<file path="src/rtl/mem_port_arbiter.sv">
// mem_port_arbiter: arbitrates fetch (port 0) and data (port 1) requests onto the shared memory handshake.
// Optional macro MEM_ARB_ROUND_ROBIN_EN selects round-robin; the default build gives port 1 fixed priority.
module mem_port_arbiter #(
  parameter int unsigned TIMEOUT_CYCLES = 15,
  parameter int unsigned ADDR_W         = 16
) (
  input  logic              clk,
  input  logic              reset,
  input  logic              req_0,
  input  logic              req_1,
  input  logic [ADDR_W-1:0] addr_0,
  input  logic [ADDR_W-1:0] addr_1,
  input  logic              sz_0,
  input  logic              sz_1,
  input  logic              we_0,
  input  logic              we_1,
  input  logic [7:0]        wdata8_0,
  input  logic [7:0]        wdata8_1,
  input  logic [15:0]       wdata16_0,
  input  logic [15:0]       wdata16_1,
  output logic              ack_0,
  output logic              ack_1,
  output logic              err_0,
  output logic              err_1,
  output logic [7:0]        rdata_8,
  output logic [15:0]       rdata_16,
  output logic              mem_req_rdwr,
  output logic [ADDR_W-1:0] mem_addr,
  output logic              mem_sz,
  output logic              mem_we_8,
  output logic              mem_we_16,
  output logic [7:0]        mem_wdata_8,
  output logic [15:0]       mem_wdata_16,
  input  logic [7:0]        mem_rdata_8,
  input  logic [15:0]       mem_rdata_16,
  input  logic              mem_data_ready
);

  localparam int unsigned CNT_W    = 8;
  localparam int unsigned D8_W     = 8;
  localparam int unsigned D16_W    = 16;
  localparam logic [CNT_W-1:0] TMO_LAST = CNT_W'(TIMEOUT_CYCLES - 1);

  typedef enum logic [1:0] {
    S_IDLE = 2'd0,
    S_BUSY = 2'd1,
    S_ACK  = 2'd2
  } state_t;

  typedef struct packed {
    logic [ADDR_W-1:0] addr;
    logic              sz;
    logic              we;
    logic [D8_W-1:0]   wdata8;
    logic [D16_W-1:0]  wdata16;
  } cmd_t;

  state_t             r_state;
  state_t             w_state_nxt;

  cmd_t               w_cmd_0;
  cmd_t               w_cmd_1;
  cmd_t               w_cmd_sel;
  logic               w_any_req;
  logic               w_grant_sel;
  logic               w_busy_done;
  logic               w_busy_tmo;

  logic               r_winner;
  logic [CNT_W-1:0]   r_cnt;
  logic [1:0]         r_ack;
  logic [1:0]         r_err;
  logic [D8_W-1:0]    r_rdata_8;
  logic [D16_W-1:0]   r_rdata_16;
  logic               r_req_rdwr;
  logic [ADDR_W-1:0]  r_addr;
  logic               r_sz;
  logic               r_we_8;
  logic               r_we_16;
  logic [D8_W-1:0]    r_wdata_8;
  logic [D16_W-1:0]   r_wdata_16;

  logic               w_winner_nxt;
  logic [CNT_W-1:0]   w_cnt_nxt;
  logic [1:0]         w_ack_nxt;
  logic [1:0]         w_err_nxt;
  logic [D8_W-1:0]    w_rdata_8_nxt;
  logic [D16_W-1:0]   w_rdata_16_nxt;
  logic               w_req_rdwr_nxt;
  logic [ADDR_W-1:0]  w_addr_nxt;
  logic               w_sz_nxt;
  logic               w_we_8_nxt;
  logic               w_we_16_nxt;
  logic [D8_W-1:0]    w_wdata_8_nxt;
  logic [D16_W-1:0]   w_wdata_16_nxt;

  // Per-port command bundles and the grant mux
  assign w_cmd_0 = '{addr: addr_0, sz: sz_0, we: we_0, wdata8: wdata8_0, wdata16: wdata16_0};
  assign w_cmd_1 = '{addr: addr_1, sz: sz_1, we: we_1, wdata8: wdata8_1, wdata16: wdata16_1};
  assign w_any_req = req_0 | req_1;
  assign w_cmd_sel = w_grant_sel ? w_cmd_1 : w_cmd_0;

`ifdef MEM_ARB_ROUND_ROBIN_EN
  logic r_last_grant;

  // On contention grant the port that lost last time; a lone requester always wins
  always_comb begin
    w_grant_sel = req_1;
    if (req_0 && req_1) begin
      w_grant_sel = ~r_last_grant;
    end
  end

  always_ff @(posedge clk or negedge reset) begin
    if (!reset) begin
      r_last_grant <= 1'b1;
    end else if ((r_state == S_IDLE) && w_any_req) begin
      r_last_grant <= w_grant_sel;
    end
  end
`else
  // Data port always beats fetch port
  always_comb begin
    w_grant_sel = req_1;
  end
`endif

  // data_ready takes precedence over a coincident timeout
  assign w_busy_done = (r_state == S_BUSY) && mem_data_ready;
  assign w_busy_tmo  = (r_state == S_BUSY) && !mem_data_ready && (r_cnt == TMO_LAST);

  always_ff @(posedge clk or negedge reset) begin
    if (!reset) begin
      r_state <= S_IDLE;
    end else begin
      r_state <= w_state_nxt;
    end
  end

  always_comb begin
    w_state_nxt = r_state;
    case (r_state)
      S_IDLE:  if (w_any_req) w_state_nxt = S_BUSY;
      S_BUSY:  if (w_busy_done || w_busy_tmo) w_state_nxt = S_ACK;
      S_ACK:   w_state_nxt = S_IDLE;
      default: w_state_nxt = S_IDLE;
    endcase
  end

  // Next values for every registered output and datapath register
  always_comb begin
    w_winner_nxt    = r_winner;
    w_cnt_nxt       = r_cnt;
    w_ack_nxt       = 2'b00;
    w_err_nxt       = 2'b00;
    w_rdata_8_nxt   = r_rdata_8;
    w_rdata_16_nxt  = r_rdata_16;
    w_req_rdwr_nxt  = r_req_rdwr;
    w_addr_nxt      = r_addr;
    w_sz_nxt        = r_sz;
    w_we_8_nxt      = r_we_8;
    w_we_16_nxt     = r_we_16;
    w_wdata_8_nxt   = r_wdata_8;
    w_wdata_16_nxt  = r_wdata_16;
    case (r_state)
      S_IDLE: begin
        if (w_any_req) begin
          w_winner_nxt   = w_grant_sel;
          w_cnt_nxt      = '0;
          w_req_rdwr_nxt = 1'b1;
          w_addr_nxt     = w_cmd_sel.addr;
          w_sz_nxt       = w_cmd_sel.sz;
          w_we_8_nxt     = w_cmd_sel.we & ~w_cmd_sel.sz;
          w_we_16_nxt    = w_cmd_sel.we &  w_cmd_sel.sz;
          w_wdata_8_nxt  = w_cmd_sel.wdata8;
          w_wdata_16_nxt = w_cmd_sel.wdata16;
        end
      end
      S_BUSY: begin
        w_cnt_nxt = r_cnt + CNT_W'(1);
        if (w_busy_done) begin
          w_rdata_8_nxt       = mem_rdata_8;
          w_rdata_16_nxt      = mem_rdata_16;
          w_ack_nxt[r_winner] = 1'b1;
          w_req_rdwr_nxt      = 1'b0;
          w_we_8_nxt          = 1'b0;
          w_we_16_nxt         = 1'b0;
        end else if (w_busy_tmo) begin
          w_rdata_8_nxt       = '0;
          w_rdata_16_nxt      = '0;
          w_ack_nxt[r_winner] = 1'b1;
          w_err_nxt[r_winner] = 1'b1;
          w_req_rdwr_nxt      = 1'b0;
          w_we_8_nxt          = 1'b0;
          w_we_16_nxt         = 1'b0;
        end
      end
      default: begin
      end
    endcase
  end

  always_ff @(posedge clk or negedge reset) begin
    if (!reset) begin
      r_winner   <= 1'b0;
      r_cnt      <= '0;
      r_ack      <= 2'b00;
      r_err      <= 2'b00;
      r_rdata_8  <= '0;
      r_rdata_16 <= '0;
      r_req_rdwr <= 1'b0;
      r_addr     <= '0;
      r_sz       <= 1'b0;
      r_we_8     <= 1'b0;
      r_we_16    <= 1'b0;
      r_wdata_8  <= '0;
      r_wdata_16 <= '0;
    end else begin
      r_winner   <= w_winner_nxt;
      r_cnt      <= w_cnt_nxt;
      r_ack      <= w_ack_nxt;
      r_err      <= w_err_nxt;
      r_rdata_8  <= w_rdata_8_nxt;
      r_rdata_16 <= w_rdata_16_nxt;
      r_req_rdwr <= w_req_rdwr_nxt;
      r_addr     <= w_addr_nxt;
      r_sz       <= w_sz_nxt;
      r_we_8     <= w_we_8_nxt;
      r_we_16    <= w_we_16_nxt;
      r_wdata_8  <= w_wdata_8_nxt;
      r_wdata_16 <= w_wdata_16_nxt;
    end
  end

  assign ack_0        = r_ack[0];
  assign ack_1        = r_ack[1];
  assign err_0        = r_err[0];
  assign err_1        = r_err[1];
  assign rdata_8      = r_rdata_8;
  assign rdata_16     = r_rdata_16;
  assign mem_req_rdwr = r_req_rdwr;
  assign mem_addr     = r_addr;
  assign mem_sz       = r_sz;
  assign mem_we_8     = r_we_8;
  assign mem_we_16    = r_we_16;
  assign mem_wdata_8  = r_wdata_8;
  assign mem_wdata_16 = r_wdata_16;

endmodule

</file>
<file path="config.mk">
export PLATFORM = ihp-sg13g2
export DESIGN_NAME = mem_port_arbiter
export DESIGN_NICKNAME = d
export VERILOG_FILES = /design/src/rtl/mem_port_arbiter.sv
export SDC_FILE = /design/constraint.sdc
export NUM_CORES = 1
export LEC_CHECK = 0
export CORE_ASPECT_RATIO = 1.2
export CORE_MARGIN = 20
export CORE_UTILIZATION = 54
export DETAILED_ROUTE_END_ITERATION = 10
export DONT_BUFFER_PORTS = 1
export PLACE_DENSITY = 0.76
export SLEW_MARGIN = 20
export SYNTH_ARGS = -nofsm -noshare
export SYNTH_HDL_FRONTEND = slang
export SYNTH_SLANG_ARGS = --single-unit
</file>
<file path="constraint.sdc">
create_clock -name clk -period 2.33 [get_ports clk]
set_input_delay 0.3495 -clock clk [delete_from_list [all_inputs] [get_ports clk]]
set_output_delay 0.3495 -clock clk [all_outputs]
set_load 0.01 [all_outputs]
</file>
==> flow_results.xml, run 1 <==
<?xml version="1.0" encoding="UTF-8"?>
<metrics>
  <group name="critical_path">
    <metric name="destination_of_the_worst_register_to_register_timing_path" unit="">mem_wdata_16[15]</metric>
    <metric name="required" unit="ns">2.54</metric>
    <metric name="worst_path_maximum_fanout" unit="">8</metric>
    <metric name="last_element_of_the_critical_path" unit="">mem_wdata_16[15]</metric>
    <metric name="worst_ep_arrival_time" unit="ns">1.72</metric>
    <metric name="critPathLaunch" unit="">r_state[1]</metric>
    <metric name="timing.critical_path.slowest_cell_delay" unit="ns">0.35</metric>
    <metric name="path_cells" unit="">nor2_1 &gt; nor2b_1 &gt; buf_2 &gt; buf_1 &gt; buf_1 &gt; nor2_1 &gt; a21oi_1</metric>
    <metric name="critPathBufInv" unit="">3</metric>
    <metric name="r2r_slack" unit="ns">0.82</metric>
    <metric name="worst_path_max_delay_cell" unit="">sg13g2_nor2b_1</metric>
    <metric name="worstReg2RegStart" unit="">r_state[1]</metric>
    <metric name="critical_path_depth" unit="">7</metric>
    <metric name="end_kind" unit="">flip-flop</metric>
    <metric name="worst_r2r_path_depth" unit="">7</metric>
    <metric name="critical_path.startpoint_type" unit="">flip-flop</metric>
    <metric name="worstSetupPathType" unit="">flip-flop to flip-flop</metric>
    <metric name="critical-path-top-delay-family" unit="">simple AND/OR/NAND/NOR gates</metric>
  </group>
  <group name="placed_design">
    <metric name="post-place-ws" unit="ns">0.7968</metric>
    <metric name="placed_cell_area" unit="sq um">6795</metric>
    <metric name="place.gp.congestion" unit="">0.6189</metric>
    <metric name="hpwl" unit="um">10990</metric>
    <metric name="io_buffers" unit="">0</metric>
  </group>
  <group name="sta">
    <metric name="timing.final.max_slew_violations" unit="">0</metric>
    <metric name="drv_fanout" unit="">1</metric>
    <metric name="worst_slack" unit="ns">0.8184</metric>
    <metric name="tightestPinTransition" unit="ns">0.4030</metric>
    <metric name="maxClockFrequency" unit="GHz">0.6616</metric>
    <metric name="fin_skew" unit="ns">0.007708</metric>
    <metric name="post-route-min-period" unit="ns">1.512</metric>
    <metric name="fin_worst_hold_slack" unit="ns">0.1177</metric>
    <metric name="setup_total_negative_slack" unit="ns">0</metric>
    <metric name="maxSlewHeadroom" unit="%">83.93</metric>
    <metric name="timing.final.setup_violations" unit="">0</metric>
    <metric name="finalHoldViolations" unit="">0</metric>
    <metric name="final_min_period_over_clock_period" unit="%">64.88</metric>
    <metric name="rsz0062_at_grt" unit="">false</metric>
  </group>
  <group name="clocking">
    <metric name="cts_tree" unit="">built</metric>
    <metric name="postCtsSetupRepairBufs" unit="">0</metric>
    <metric name="root_buffer" unit="">sg13g2_buf_4</metric>
    <metric name="clkTransAtPathRegs" unit="ns">0.03</metric>
    <metric name="cts.hold.buffers_added" unit="">0</metric>
    <metric name="clock_path_buffers" unit="">2</metric>
    <metric name="cts_made_buffers" unit="">17</metric>
    <metric name="insertion_delay" unit="ns">0.33</metric>
    <metric name="cts-htree-levels" unit="">4</metric>
    <metric name="cts_resized" unit="">0</metric>
    <metric name="cts.sinks" unit="">83</metric>
  </group>
  <group name="cells_and_area">
    <metric name="design.final.nets" unit="">514</metric>
    <metric name="fin_area" unit="sq um">7258</metric>
    <metric name="antenna_cells" unit="">0</metric>
    <metric name="syn_to_final_growth" unit="%">5.625</metric>
    <metric name="drive_above_1_share" unit="%">4.854</metric>
  </group>
  <group name="drt">
    <metric name="ant_nets" unit="">0</metric>
    <metric name="wl_per_cell" unit="um">33.57</metric>
    <metric name="dr.pass1.iters" unit="">4</metric>
    <metric name="first_iter_violations" unit="">117</metric>
    <metric name="totalWireLength" unit="um">13830</metric>
    <metric name="routed-wl-metal4" unit="um">50</metric>
    <metric name="route.metal3.wl" unit="um">6168</metric>
    <metric name="routedLengthmetal2" unit="um">7611</metric>
    <metric name="drcViolationCount" unit="">0</metric>
    <metric name="post_drt_via_cell_ratio" unit="">6.320</metric>
    <metric name="route.vias.total" unit="">2604</metric>
  </group>
  <group name="synth">
    <metric name="synth.yosys.warnings" unit="">1</metric>
    <metric name="synth_top_area_share" unit="%">59.18</metric>
    <metric name="post_synth_num_cell_types" unit="">23</metric>
    <metric name="avg_inst_size_synth" unit="sq um">17.80</metric>
    <metric name="flop_and_latch_count_out_of_synthesis" unit="">83</metric>
    <metric name="synthesis.nets" unit="">499</metric>
    <metric name="sequential_element_share_of_the_synthesized_area" unit="%">59.18</metric>
    <metric name="post_synth_inst_count" unit="">386</metric>
    <metric name="syn-cell-area" unit="sq um">6871</metric>
    <metric name="synth.area.top_cells" unit="">sg13g2_dfrbpq_1 59%, sg13g2_a21oi_1 11%, sg13g2_nor2b_1 5.8%</metric>
    <metric name="netlist.top_cell.by_area" unit="">sg13g2_dfrbpq_1</metric>
  </group>
  <group name="status">
    <metric name="outcome" unit="">finished with violations</metric>
    <metric name="violations" unit="">max-fanout violations</metric>
  </group>
  <group name="global_routing">
    <metric name="globalRoute.totalOverflow" unit="">0</metric>
    <metric name="grt_start_max_net_pins" unit="">86</metric>
    <metric name="antenna_found_initial" unit="">0</metric>
    <metric name="grt_first_pass_wirelength" unit="um">19730</metric>
    <metric name="grt_pass1_vias" unit="">2629</metric>
    <metric name="grt.total_usage" unit="%">7.935</metric>
  </group>
  <group name="floorplan">
    <metric name="floorplan.die.width" unit="um">143.0</metric>
    <metric name="core-area" unit="sq um">12040</metric>
    <metric name="well_tap_count" unit="">0</metric>
    <metric name="placementRows" unit="">31</metric>
    <metric name="ioPinCount" unit="">185</metric>
    <metric name="die-height" unit="um">163.6</metric>
    <metric name="design.die.area" unit="sq um">23390</metric>
    <metric name="start_util" unit="%">57.08</metric>
  </group>
  <group name="pwr">
    <metric name="max-vdd-ir-drop" unit="mV">4.887</metric>
    <metric name="leakagePower" unit="nW">341.0</metric>
    <metric name="total_power" unit="mW">4.796</metric>
    <metric name="power.density_cell_area" unit="nW/um^2">660.9</metric>
  </group>
  <group name="min_path">
    <metric name="worstHoldPathType" unit="">input port to async pin</metric>
  </group>
  <group name="run">
    <metric name="cap_viol_max_count" unit="">0</metric>
  </group>
</metrics>
-- placed cells by master, fill, tap and decap left out --
cell and n:
sg13g2_or3_1 1, sg13g2_or4_1 1, sg13g2_mux2_1 4, sg13g2_nor4_2 1, sg13g2_nor3_1 4, sg13g2_nand4_1 3
sg13g2_a22oi_1 5, sg13g2_nor2b_1 44, sg13g2_a21o_1 26, sg13g2_buf_2 1, sg13g2_and2_1 30, sg13g2_o21ai_1 5
sg13g2_nor2_1 54, sg13g2_a21oi_1 83, sg13g2_buf_8 16, sg13g2_buf_1 20, sg13g2_buf_4 1, sg13g2_nor2b_2 1
sg13g2_dfrbpq_1 83, sg13g2_inv_1 17, sg13g2_nand2_1 5, sg13g2_nand3b_1 1, sg13g2_nand2b_1 6
-- flip-flops by register name (all words and copies together) (netlist names) --
name	flops
mem_addr	16
mem_wdata_16	16
rdata_16	16
mem_wdata_8	8
r_cnt	8
rdata_8	8
r_ack	2
r_err	2
r_state	2
mem_req_rdwr	1
mem_sz	1
mem_we_16	1
mem_we_8	1
r_winner	1
-- worst register-to-register path: stages, from the launching register on --
cell and delay [ns]:
sg13g2_dfrbpq_1 0.22, sg13g2_nor2_1 0.17, sg13g2_nor2b_1 0.35, sg13g2_buf_2 0.20, sg13g2_buf_1 0.15, sg13g2_buf_1 0.18, sg13g2_nor2_1 0.06, sg13g2_a21oi_1 0.06
-- power by group --
part           total, mW  internal, mW  switching [mW]
sequential          3.20          2.77           0.434
clock              0.901         0.534           0.367
combinational      0.695         0.328           0.366
total               4.80          3.63            1.17
-- metal layers --
layer | up-vias | GRT usage [%] | part of all wire (%)
Metal5 | - | 0 | 0
Metal4 | 0 | 0 | 0.36
Metal3 | 18 | 12.31 | 45
Metal2 | 1179 | 20.31 | 55
Metal1 | 1407 | - | -
-- cells in the mapped netlist --
cell type,number
sg13g2_nor2_1,54
sg13g2_mux2_1,4
sg13g2_o21ai_1,5
sg13g2_nor4_2,1
sg13g2_nor2b_1,44
sg13g2_buf_4,1
sg13g2_nand2b_1,6
sg13g2_a22oi_1,5
sg13g2_nand4_1,3
sg13g2_or4_1,1
sg13g2_inv_1,4
sg13g2_nor2b_2,1
sg13g2_a21oi_1,83
sg13g2_buf_1,17
sg13g2_nand3b_1,1
sg13g2_or3_1,1
sg13g2_nand2_1,5
sg13g2_and2_1,30
sg13g2_dfrbpq_1,83
sg13g2_nor3_1,4
sg13g2_buf_2,5
sg13g2_a21o_1,26
sg13g2_buf_8,2
-- worst min path at each step --
stage	startpoint	to	slack [ns]	cells past startpoint
after detailed placement	r_cnt[5]	r_cnt[5]	0.30	2
after floorplan	r_winner	r_ack[0]	0.25	1
after global placement	r_winner	r_ack[0]	0.29	1
final	reset	mem_wdata_16[0]	0.12	0
after global routing	reset	mem_wdata_16[2]	0.1	0
after CTS	reset	mem_wdata_16[2]	0.13	0
-- logic make-up after synthesis --
logic type | after synthesis | share of synthesized area [%]
compound gates | 119 | 17.21
flops | 83 | 59.18
buf+inv | 29 | 3.671
mux | 4 | 1.056
simple gates | 151 | 18.88
-- cell type report --
| type | count | area, sq um |
|---|---|---|
| clock inverter | 13 | 70.76 |
| clock buffer | 17 | 391.9 |
| inverter | 4 | 21.77 |
| sequential | 83 | 4066 |
| timing repair buffer | 21 | 154.2 |
| multi-input combinational | 274 | 2553 |
| fill | 618 | 4779 |
-- per-stage QoR --
| step | cells | util [%] |
|---|---|---|
| 6_report | 412 | 60.30 |
| 5_1_grt | 412 | 60.30 |
| 4_1_cts | 412 | 60.30 |
| 3_5_place_dp | 382 | 56.45 |
| 3_3_place_gp | 382 | 56.45 |
| 2_1_floorplan | 386 | - |
No activity file was read; power rests on OpenSTA's default activity.
==> run 2, diff against run 1 <==
--- a/config.mk
+++ b/config.mk
@@ -10,7 +10,7 @@
 export CORE_UTILIZATION = 54
 export DETAILED_ROUTE_END_ITERATION = 10
 export DONT_BUFFER_PORTS = 1
-export PLACE_DENSITY = 0.76
+export PLACE_DENSITY = 0.79
 export SLEW_MARGIN = 20
 export SYNTH_ARGS = -nofsm -noshare
 export SYNTH_HDL_FRONTEND = slang
==> constraint.sdc (replaced) <==
create_clock -name clk -period 1.3 [get_ports clk]
set_input_delay 0.195 -clock clk [delete_from_list [all_inputs] [get_ports clk]]
set_output_delay 0.195 -clock clk [all_outputs]
set_load 0.01 [all_outputs]
==> run 2 against run 1 <==
  * The flow finishes with violations (negative hold slack, max-fanout violations)
  * Sequential share of layout area decreased by 4.3 points
  * Clock-buffer cell count unchanged
  * Sequential power increased by 79%
  * Die area unchanged
  * Worst hold slack got worse by 0.14 ns
  * Largest power group unchanged
  * Highest routed layer unchanged
==> flow_results.xml, run 2 (synthesis gave the netlist of run 1 again) <==
<?xml version="1.0" encoding="UTF-8"?>
<metrics>
  <group name="status">
    <metric name="outcome" unit="">finished with violations</metric>
    <metric name="violations" unit="">negative hold slack, max-fanout violations</metric>
  </group>
  <group name="clocking">
    <metric name="clkTransAtPathRegs" unit="ns">0.03</metric>
    <metric name="root_buffer" unit="">sg13g2_buf_4</metric>
    <metric name="cts_tree" unit="">built</metric>
    <metric name="cts.sinks" unit="">83</metric>
    <metric name="cts-htree-levels" unit="">4</metric>
    <metric name="cts_resized" unit="">0</metric>
    <metric name="cts_made_buffers" unit="">17</metric>
    <metric name="clock_path_buffers" unit="">2</metric>
    <metric name="insertion_delay" unit="ns">0.33</metric>
  </group>
  <group name="sta">
    <metric name="tightestPinTransition" unit="ns">0.3461</metric>
    <metric name="setup_total_negative_slack" unit="ns">0</metric>
    <metric name="fin_skew" unit="ns">0.008941</metric>
    <metric name="worst_slack" unit="ns">0.1352</metric>
    <metric name="post-route-min-period" unit="ns">1.165</metric>
    <metric name="drv_fanout" unit="">2</metric>
    <metric name="timing.final.max_slew_violations" unit="">0</metric>
    <metric name="maxClockFrequency" unit="GHz">0.8585</metric>
    <metric name="finalHoldViolations" unit="">16</metric>
    <metric name="fin_worst_hold_slack" unit="ns">-0.01920</metric>
    <metric name="final_min_period_over_clock_period" unit="%">89.60</metric>
    <metric name="maxSlewHeadroom" unit="%">86.20</metric>
    <metric name="rsz0062_at_grt" unit="">false</metric>
    <metric name="timing.final.setup_violations" unit="">0</metric>
  </group>
  <group name="global_routing">
    <metric name="grt.total_usage" unit="%">8.266</metric>
    <metric name="grt_first_pass_wirelength" unit="um">20660</metric>
    <metric name="antenna_found_initial" unit="">0</metric>
    <metric name="grt_start_max_net_pins" unit="">86</metric>
    <metric name="grt_pass1_vias" unit="">2787</metric>
    <metric name="globalRoute.totalOverflow" unit="">0</metric>
  </group>
  <group name="placed_design">
    <metric name="io_buffers" unit="">0</metric>
    <metric name="post-place-ws" unit="ns">0.1079</metric>
    <metric name="place.gp.congestion" unit="">0.6102</metric>
    <metric name="hpwl" unit="um">11320</metric>
  </group>
  <group name="drt">
    <metric name="top_layer" unit="">Metal4</metric>
    <metric name="first_iter_violations" unit="">128</metric>
    <metric name="totalWireLength" unit="um">15000</metric>
    <metric name="route.vias.total" unit="">2848</metric>
    <metric name="routed-wl-metal4" unit="um">139</metric>
    <metric name="post_drt_via_cell_ratio" unit="">6.273</metric>
    <metric name="wl_per_cell" unit="um">33.05</metric>
    <metric name="ant_nets" unit="">0</metric>
    <metric name="routedLengthmetal2" unit="um">8180</metric>
    <metric name="dr.pass1.iters" unit="">4</metric>
    <metric name="route.metal3.wl" unit="um">6684</metric>
    <metric name="drcViolationCount" unit="">0</metric>
  </group>
  <group name="critical_path">
    <metric name="end_kind" unit="">flip-flop</metric>
    <metric name="worst_ep_arrival_time" unit="ns">1.36</metric>
    <metric name="critPathBufInv" unit="">1</metric>
    <metric name="timing.critical_path.slowest_cell_delay" unit="ns">0.33</metric>
    <metric name="worst_path_max_delay_cell" unit="">sg13g2_nor3_1</metric>
    <metric name="worstSetupPathType" unit="">flip-flop to flip-flop</metric>
    <metric name="timing.critical_path.mode_cell" unit="">sg13g2_nor3_1</metric>
    <metric name="path_cells" unit="">buf_1 &gt; nand2_1 &gt; nor3_1 &gt; a21oi_1 &gt; nor3_1</metric>
    <metric name="worst_path_maximum_fanout" unit="">7</metric>
    <metric name="critical_path.startpoint_type" unit="">flip-flop</metric>
    <metric name="required" unit="ns">1.50</metric>
    <metric name="critical-path-top-delay-family" unit="">simple AND/OR/NAND/NOR gates</metric>
  </group>
  <group name="cells_and_area">
    <metric name="design.final.nets" unit="">556</metric>
    <metric name="drive_above_1_share" unit="%">6.167</metric>
    <metric name="filler_cell_count" unit="">560</metric>
    <metric name="multi_input_area" unit="sq um">2553</metric>
    <metric name="antenna_cells" unit="">0</metric>
    <metric name="seq_area" unit="sq um">4066</metric>
    <metric name="syn_to_final_growth" unit="%">14.36</metric>
    <metric name="most-common-layout-cells" unit="">83 x sg13g2_a21oi_1, 83 x sg13g2_dfrbpq_1, 54 x sg13g2_nor2_1</metric>
    <metric name="finish.utilization" unit="%">65.28</metric>
  </group>
  <group name="pwr">
    <metric name="leakagePower" unit="nW">317.7</metric>
    <metric name="max-vdd-ir-drop" unit="mV">9.905</metric>
    <metric name="power.density_cell_area" unit="nW/um^2">1122</metric>
  </group>
  <group name="floorplan">
    <metric name="floorplan.die.width" unit="um">143.0</metric>
    <metric name="start_util" unit="%">57.08</metric>
    <metric name="core-area" unit="sq um">12040</metric>
    <metric name="die-height" unit="um">163.6</metric>
    <metric name="well_tap_count" unit="">0</metric>
    <metric name="design.die.area" unit="sq um">23390</metric>
    <metric name="placementRows" unit="">31</metric>
    <metric name="ioPinCount" unit="">185</metric>
  </group>
  <group name="run">
    <metric name="cap_viol_max_count" unit="">0</metric>
  </group>
  <group name="min_path">
    <metric name="worstHoldPathType" unit="">input port to async pin</metric>
  </group>
</metrics>
==> run 2: timing repair <==
action	in CTS	in global routing
setup endpoints to repair	0	1
setup buffers	0	1
hold buffers	2	24
hold endpoints to repair	13	23
==> run 2: area by class of cell <==
| class | instances | share of cell area (%) |
|---|---|---|
| clock buffer | 17 | 4.987 |
| inverter | 4 | 0.2771 |
| timing repair buffer | 63 | 9.605 |
| clock inverter | 13 | 0.9005 |
| multi-input combinational | 274 | 32.49 |
| sequential | 83 | 51.74 |
==> run 2: worst paths after layout <==
kind / slack (ns) / endpoint / from / cells past startpoint
max: 0.14 / r_cnt[5] / r_cnt[0] / 5
max in group asynchronous: 0.49 / mem_addr[12] / reset / 3
max reg2reg: 0.14 / r_cnt[5] / r_cnt[0] / 5
min reg2reg: 0.30 / r_ack[0] / r_winner / 1
min in group clk: 0.01 / r_winner / req_1 / 2
min: -0.02 / mem_wdata_16[15] / reset / 0
==> run 2: per-stage QoR <==
step                power (mW)  instance area [sq um]  cells  hold slack [ns]
floorplan                6.565                   6871    386           0.2544
global placement         7.092                   6942    395           0.2853
detailed placement       7.197                   6942    395           0.2899
CTS                      8.832                   7437    427         0.002057
global route             9.273                   7858    454        -0.008779
finish                   8.820                   7858    454         -0.01920
==> run 2: worst reg2reg max path: stages (launching register included) <==
cell and delay [ns]:
sg13g2_dfrbpq_1 0.18, sg13g2_buf_1 0.13, sg13g2_nand2_1 0.14, sg13g2_nor3_1 0.33
sg13g2_a21oi_1 0.14, sg13g2_nor3_1 0.10
==> run 2: where the power goes <==
part	internal, mW	total, mW	switching, mW
clock network	0.957	1.61	0.658
registers	4.96	5.73	0.775
logic	0.742	1.47	0.730
==> run 2: layer usage <==
layer | vias to the layer above | track usage (%)
Metal4 | 0 | 0
Metal5 | - | 0
Metal2 | 1325 | 20.59
Metal1 | 1488 | -
Metal3 | 35 | 13.26
==> run 3, diff against run 2 <==
--- a/config.mk
+++ b/config.mk
@@ -10,6 +10,7 @@
 export CORE_UTILIZATION = 54
 export DETAILED_ROUTE_END_ITERATION = 10
 export DONT_BUFFER_PORTS = 1
+export MAX_ROUTING_LAYER = Metal4
 export PLACE_DENSITY = 0.79
 export SLEW_MARGIN = 20
 export SYNTH_ARGS = -nofsm -noshare
==> run 3 against run 2 <==
  * The flow still finishes with violations (negative hold slack, max-fanout violations)
  * Combinational power about the same
  * Final cell count up 0.22%
  * Clock skew up 0.00050 ns
  * Wire length up 0.77%
  * Power about the same
==> flow_results.xml, run 3 (synthesis gave the netlist of run 1 again) <==
<?xml version="1.0" encoding="UTF-8"?>
<metrics>
  <group name="clocking">
    <metric name="insertion_delay" unit="ns">0.33</metric>
    <metric name="cts.sinks" unit="">83</metric>
    <metric name="cts_tree" unit="">built</metric>
    <metric name="clock_path_buffers" unit="">2</metric>
    <metric name="root_buffer" unit="">sg13g2_buf_4</metric>
    <metric name="cts_resized" unit="">0</metric>
    <metric name="cts_made_buffers" unit="">17</metric>
    <metric name="cts-htree-levels" unit="">4</metric>
    <metric name="clkTransAtPathRegs" unit="ns">0.03</metric>
  </group>
  <group name="cells_and_area">
    <metric name="drive_above_1_share" unit="%">6.154</metric>
    <metric name="syn_to_final_growth" unit="%">14.60</metric>
    <metric name="finish.utilization" unit="%">65.42</metric>
    <metric name="antenna_cells" unit="">0</metric>
    <metric name="most-common-layout-cells" unit="">83 x sg13g2_a21oi_1, 83 x sg13g2_dfrbpq_1, 54 x sg13g2_nor2_1</metric>
    <metric name="design.final.nets" unit="">557</metric>
  </group>
  <group name="drt">
    <metric name="first_iter_violations" unit="">124</metric>
    <metric name="post_drt_via_cell_ratio" unit="">6.262</metric>
    <metric name="dr.pass1.iters" unit="">4</metric>
    <metric name="wl_per_cell" unit="um">33.23</metric>
    <metric name="ant_nets" unit="">0</metric>
    <metric name="totalWireLength" unit="um">15120</metric>
    <metric name="drcViolationCount" unit="">0</metric>
    <metric name="route.vias.total" unit="">2849</metric>
  </group>
  <group name="floorplan">
    <metric name="start_util" unit="%">57.08</metric>
    <metric name="floorplan.die.width" unit="um">143.0</metric>
    <metric name="die-height" unit="um">163.6</metric>
    <metric name="design.die.area" unit="sq um">23390</metric>
    <metric name="well_tap_count" unit="">0</metric>
    <metric name="ioPinCount" unit="">185</metric>
    <metric name="core-area" unit="sq um">12040</metric>
    <metric name="placementRows" unit="">31</metric>
  </group>
  <group name="global_routing">
    <metric name="grt_first_pass_wirelength" unit="um">20690</metric>
    <metric name="antenna_found_initial" unit="">0</metric>
    <metric name="globalRoute.totalOverflow" unit="">0</metric>
    <metric name="grt_start_max_net_pins" unit="">86</metric>
    <metric name="grt_pass1_vias" unit="">2809</metric>
    <metric name="grt.total_usage" unit="%">11.45</metric>
  </group>
  <group name="critical_path">
    <metric name="worstSetupPathType" unit="">flip-flop to flip-flop</metric>
    <metric name="worst_ep_arrival_time" unit="ns">1.36</metric>
    <metric name="worst_path_max_delay_cell" unit="">sg13g2_nor3_1</metric>
    <metric name="worst_path_maximum_fanout" unit="">7</metric>
    <metric name="critical_path_depth" unit="">5</metric>
    <metric name="required" unit="ns">1.50</metric>
    <metric name="r2r_slack" unit="ns">0.14</metric>
    <metric name="critical-path-top-delay-family" unit="">simple AND/OR/NAND/NOR gates</metric>
    <metric name="critical_path.startpoint_type" unit="">flip-flop</metric>
    <metric name="worstReg2RegStart" unit="">r_cnt[0]</metric>
    <metric name="timing.critical_path.mode_cell" unit="">sg13g2_nor3_1</metric>
    <metric name="timing.critical_path.slowest_cell_delay" unit="ns">0.33</metric>
    <metric name="critPathBufInv" unit="">1</metric>
    <metric name="end_kind" unit="">flip-flop</metric>
    <metric name="worst_r2r_path_depth" unit="">5</metric>
    <metric name="destination_of_the_worst_register_to_register_timing_path" unit="">r_cnt[5]</metric>
    <metric name="path_cells" unit="">buf_1 &gt; nand2_1 &gt; nor3_1 &gt; a21oi_1 &gt; nor3_1</metric>
  </group>
  <group name="min_path">
    <metric name="worstHoldPathType" unit="">input port to async pin</metric>
  </group>
  <group name="sta">
    <metric name="fin_worst_hold_slack" unit="ns">-0.02506</metric>
    <metric name="rsz0062_at_grt" unit="">false</metric>
    <metric name="fin_skew" unit="ns">0.009444</metric>
    <metric name="final_min_period_over_clock_period" unit="%">89.49</metric>
    <metric name="setup_total_negative_slack" unit="ns">0</metric>
    <metric name="drv_fanout" unit="">2</metric>
    <metric name="tightestPinTransition" unit="ns">0.3469</metric>
    <metric name="post-route-min-period" unit="ns">1.163</metric>
    <metric name="timing.final.setup_violations" unit="">0</metric>
    <metric name="maxClockFrequency" unit="GHz">0.8596</metric>
    <metric name="finalHoldViolations" unit="">22</metric>
    <metric name="maxSlewHeadroom" unit="%">86.16</metric>
    <metric name="timing.final.max_slew_violations" unit="">0</metric>
    <metric name="worst_slack" unit="ns">0.1366</metric>
  </group>
  <group name="pwr">
    <metric name="power.net_switching" unit="mW">2.163</metric>
    <metric name="power.share.sequential" unit="%">65.0</metric>
    <metric name="power.density_cell_area" unit="nW/um^2">1120</metric>
    <metric name="power_frac_clock" unit="%">18.3</metric>
    <metric name="pwr-share-comb" unit="%">16.7</metric>
    <metric name="p_int" unit="mW">6.659</metric>
    <metric name="sw_frac_of_total" unit="%">24.52</metric>
    <metric name="max-vdd-ir-drop" unit="mV">9.915</metric>
    <metric name="leakagePower" unit="nW">317.3</metric>
  </group>
  <group name="status">
    <metric name="violations" unit="">negative hold slack, max-fanout violations</metric>
    <metric name="outcome" unit="">finished with violations</metric>
  </group>
  <group name="placed_design">
    <metric name="hpwl" unit="um">11320</metric>
    <metric name="place.gp.congestion" unit="">0.7671</metric>
    <metric name="post-place-ws" unit="ns">0.1079</metric>
    <metric name="io_buffers" unit="">0</metric>
  </group>
  <group name="run">
    <metric name="cap_viol_max_count" unit="">0</metric>
  </group>
</metrics>
## run 3: cell count changes in the layout (fill, tap and decap cells not counted)
cell / before / now
sg13g2_dlygate4sd3_1: 26 / 27
## run 3: worst reg2reg max path: stages, from the launching register on
cell,delay [ns]
sg13g2_dfrbpq_1,0.18
sg13g2_buf_1,0.13
sg13g2_nand2_1,0.14
sg13g2_nor3_1,0.33
sg13g2_a21oi_1,0.14
sg13g2_nor3_1,0.10
## run 3: final cells by class
cell class | instances | area [sq um]
Inverter | 4 | 21.77
Multi-Input combinational cell | 274 | 2553
Fill cell | 558 | 4162
Clock buffer | 17 | 391.9
Clock inverter | 13 | 70.76
Sequential cell | 83 | 4066
Timing Repair Buffer | 64 | 771.1
## run 3: worst max path at each step
stage | startpoint | to | slack [ns]
2_1_floorplan | mem_data_ready | rdata_8[0] | 0.23
3_3_place_gp | mem_data_ready | rdata_16[11] | 0.12
3_5_place_dp | mem_data_ready | rdata_16[12] | 0.11
4_1_cts | r_cnt[6] | rdata_16[12] | 0.12
5_1_grt | r_cnt[0] | r_cnt[5] | 0.04
6_report | r_cnt[0] | r_cnt[5] | 0.14
## run 3: per-stage QoR
stage / std cells / total power [mW] / instance area, sq um
after floorplan: 386 / 6.565 / 6871
after global placement: 395 / 7.092 / 6942
after detailed placement: 395 / 7.197 / 6942
after CTS: 427 / 8.832 / 7437
after global routing: 455 / 9.271 / 7875
final: 455 / 8.822 / 7875
## run 3: layer usage
metal	track usage [%]	wire length, um	up-vias
Metal4	0	201	0
Metal2	20.51	8168	1315
Metal1	-	-	1490
Metal5	-	0	-
Metal3	13.29	6749	44
## run 3: power groups by stage
| stage | registers (mW) | logic (mW) | clock network [mW] |
|---|---|---|---|
| floorplan | 5.50 | 1.06 | 0 |
| global placement | 5.79 | 1.30 | 0 |
| detailed placement | 5.79 | 1.40 | 0 |
| CTS | 5.78 | 1.40 | 1.65 |
| global route | 5.85 | 1.66 | 1.76 |
| finish | 5.74 | 1.47 | 1.62 |
## run 3: timing repair
item,CTS,global route
hold buffers,2,25
setup buffers,0,1
endpoints found under the setup margin,0,1
hold endpoints to repair,13,23
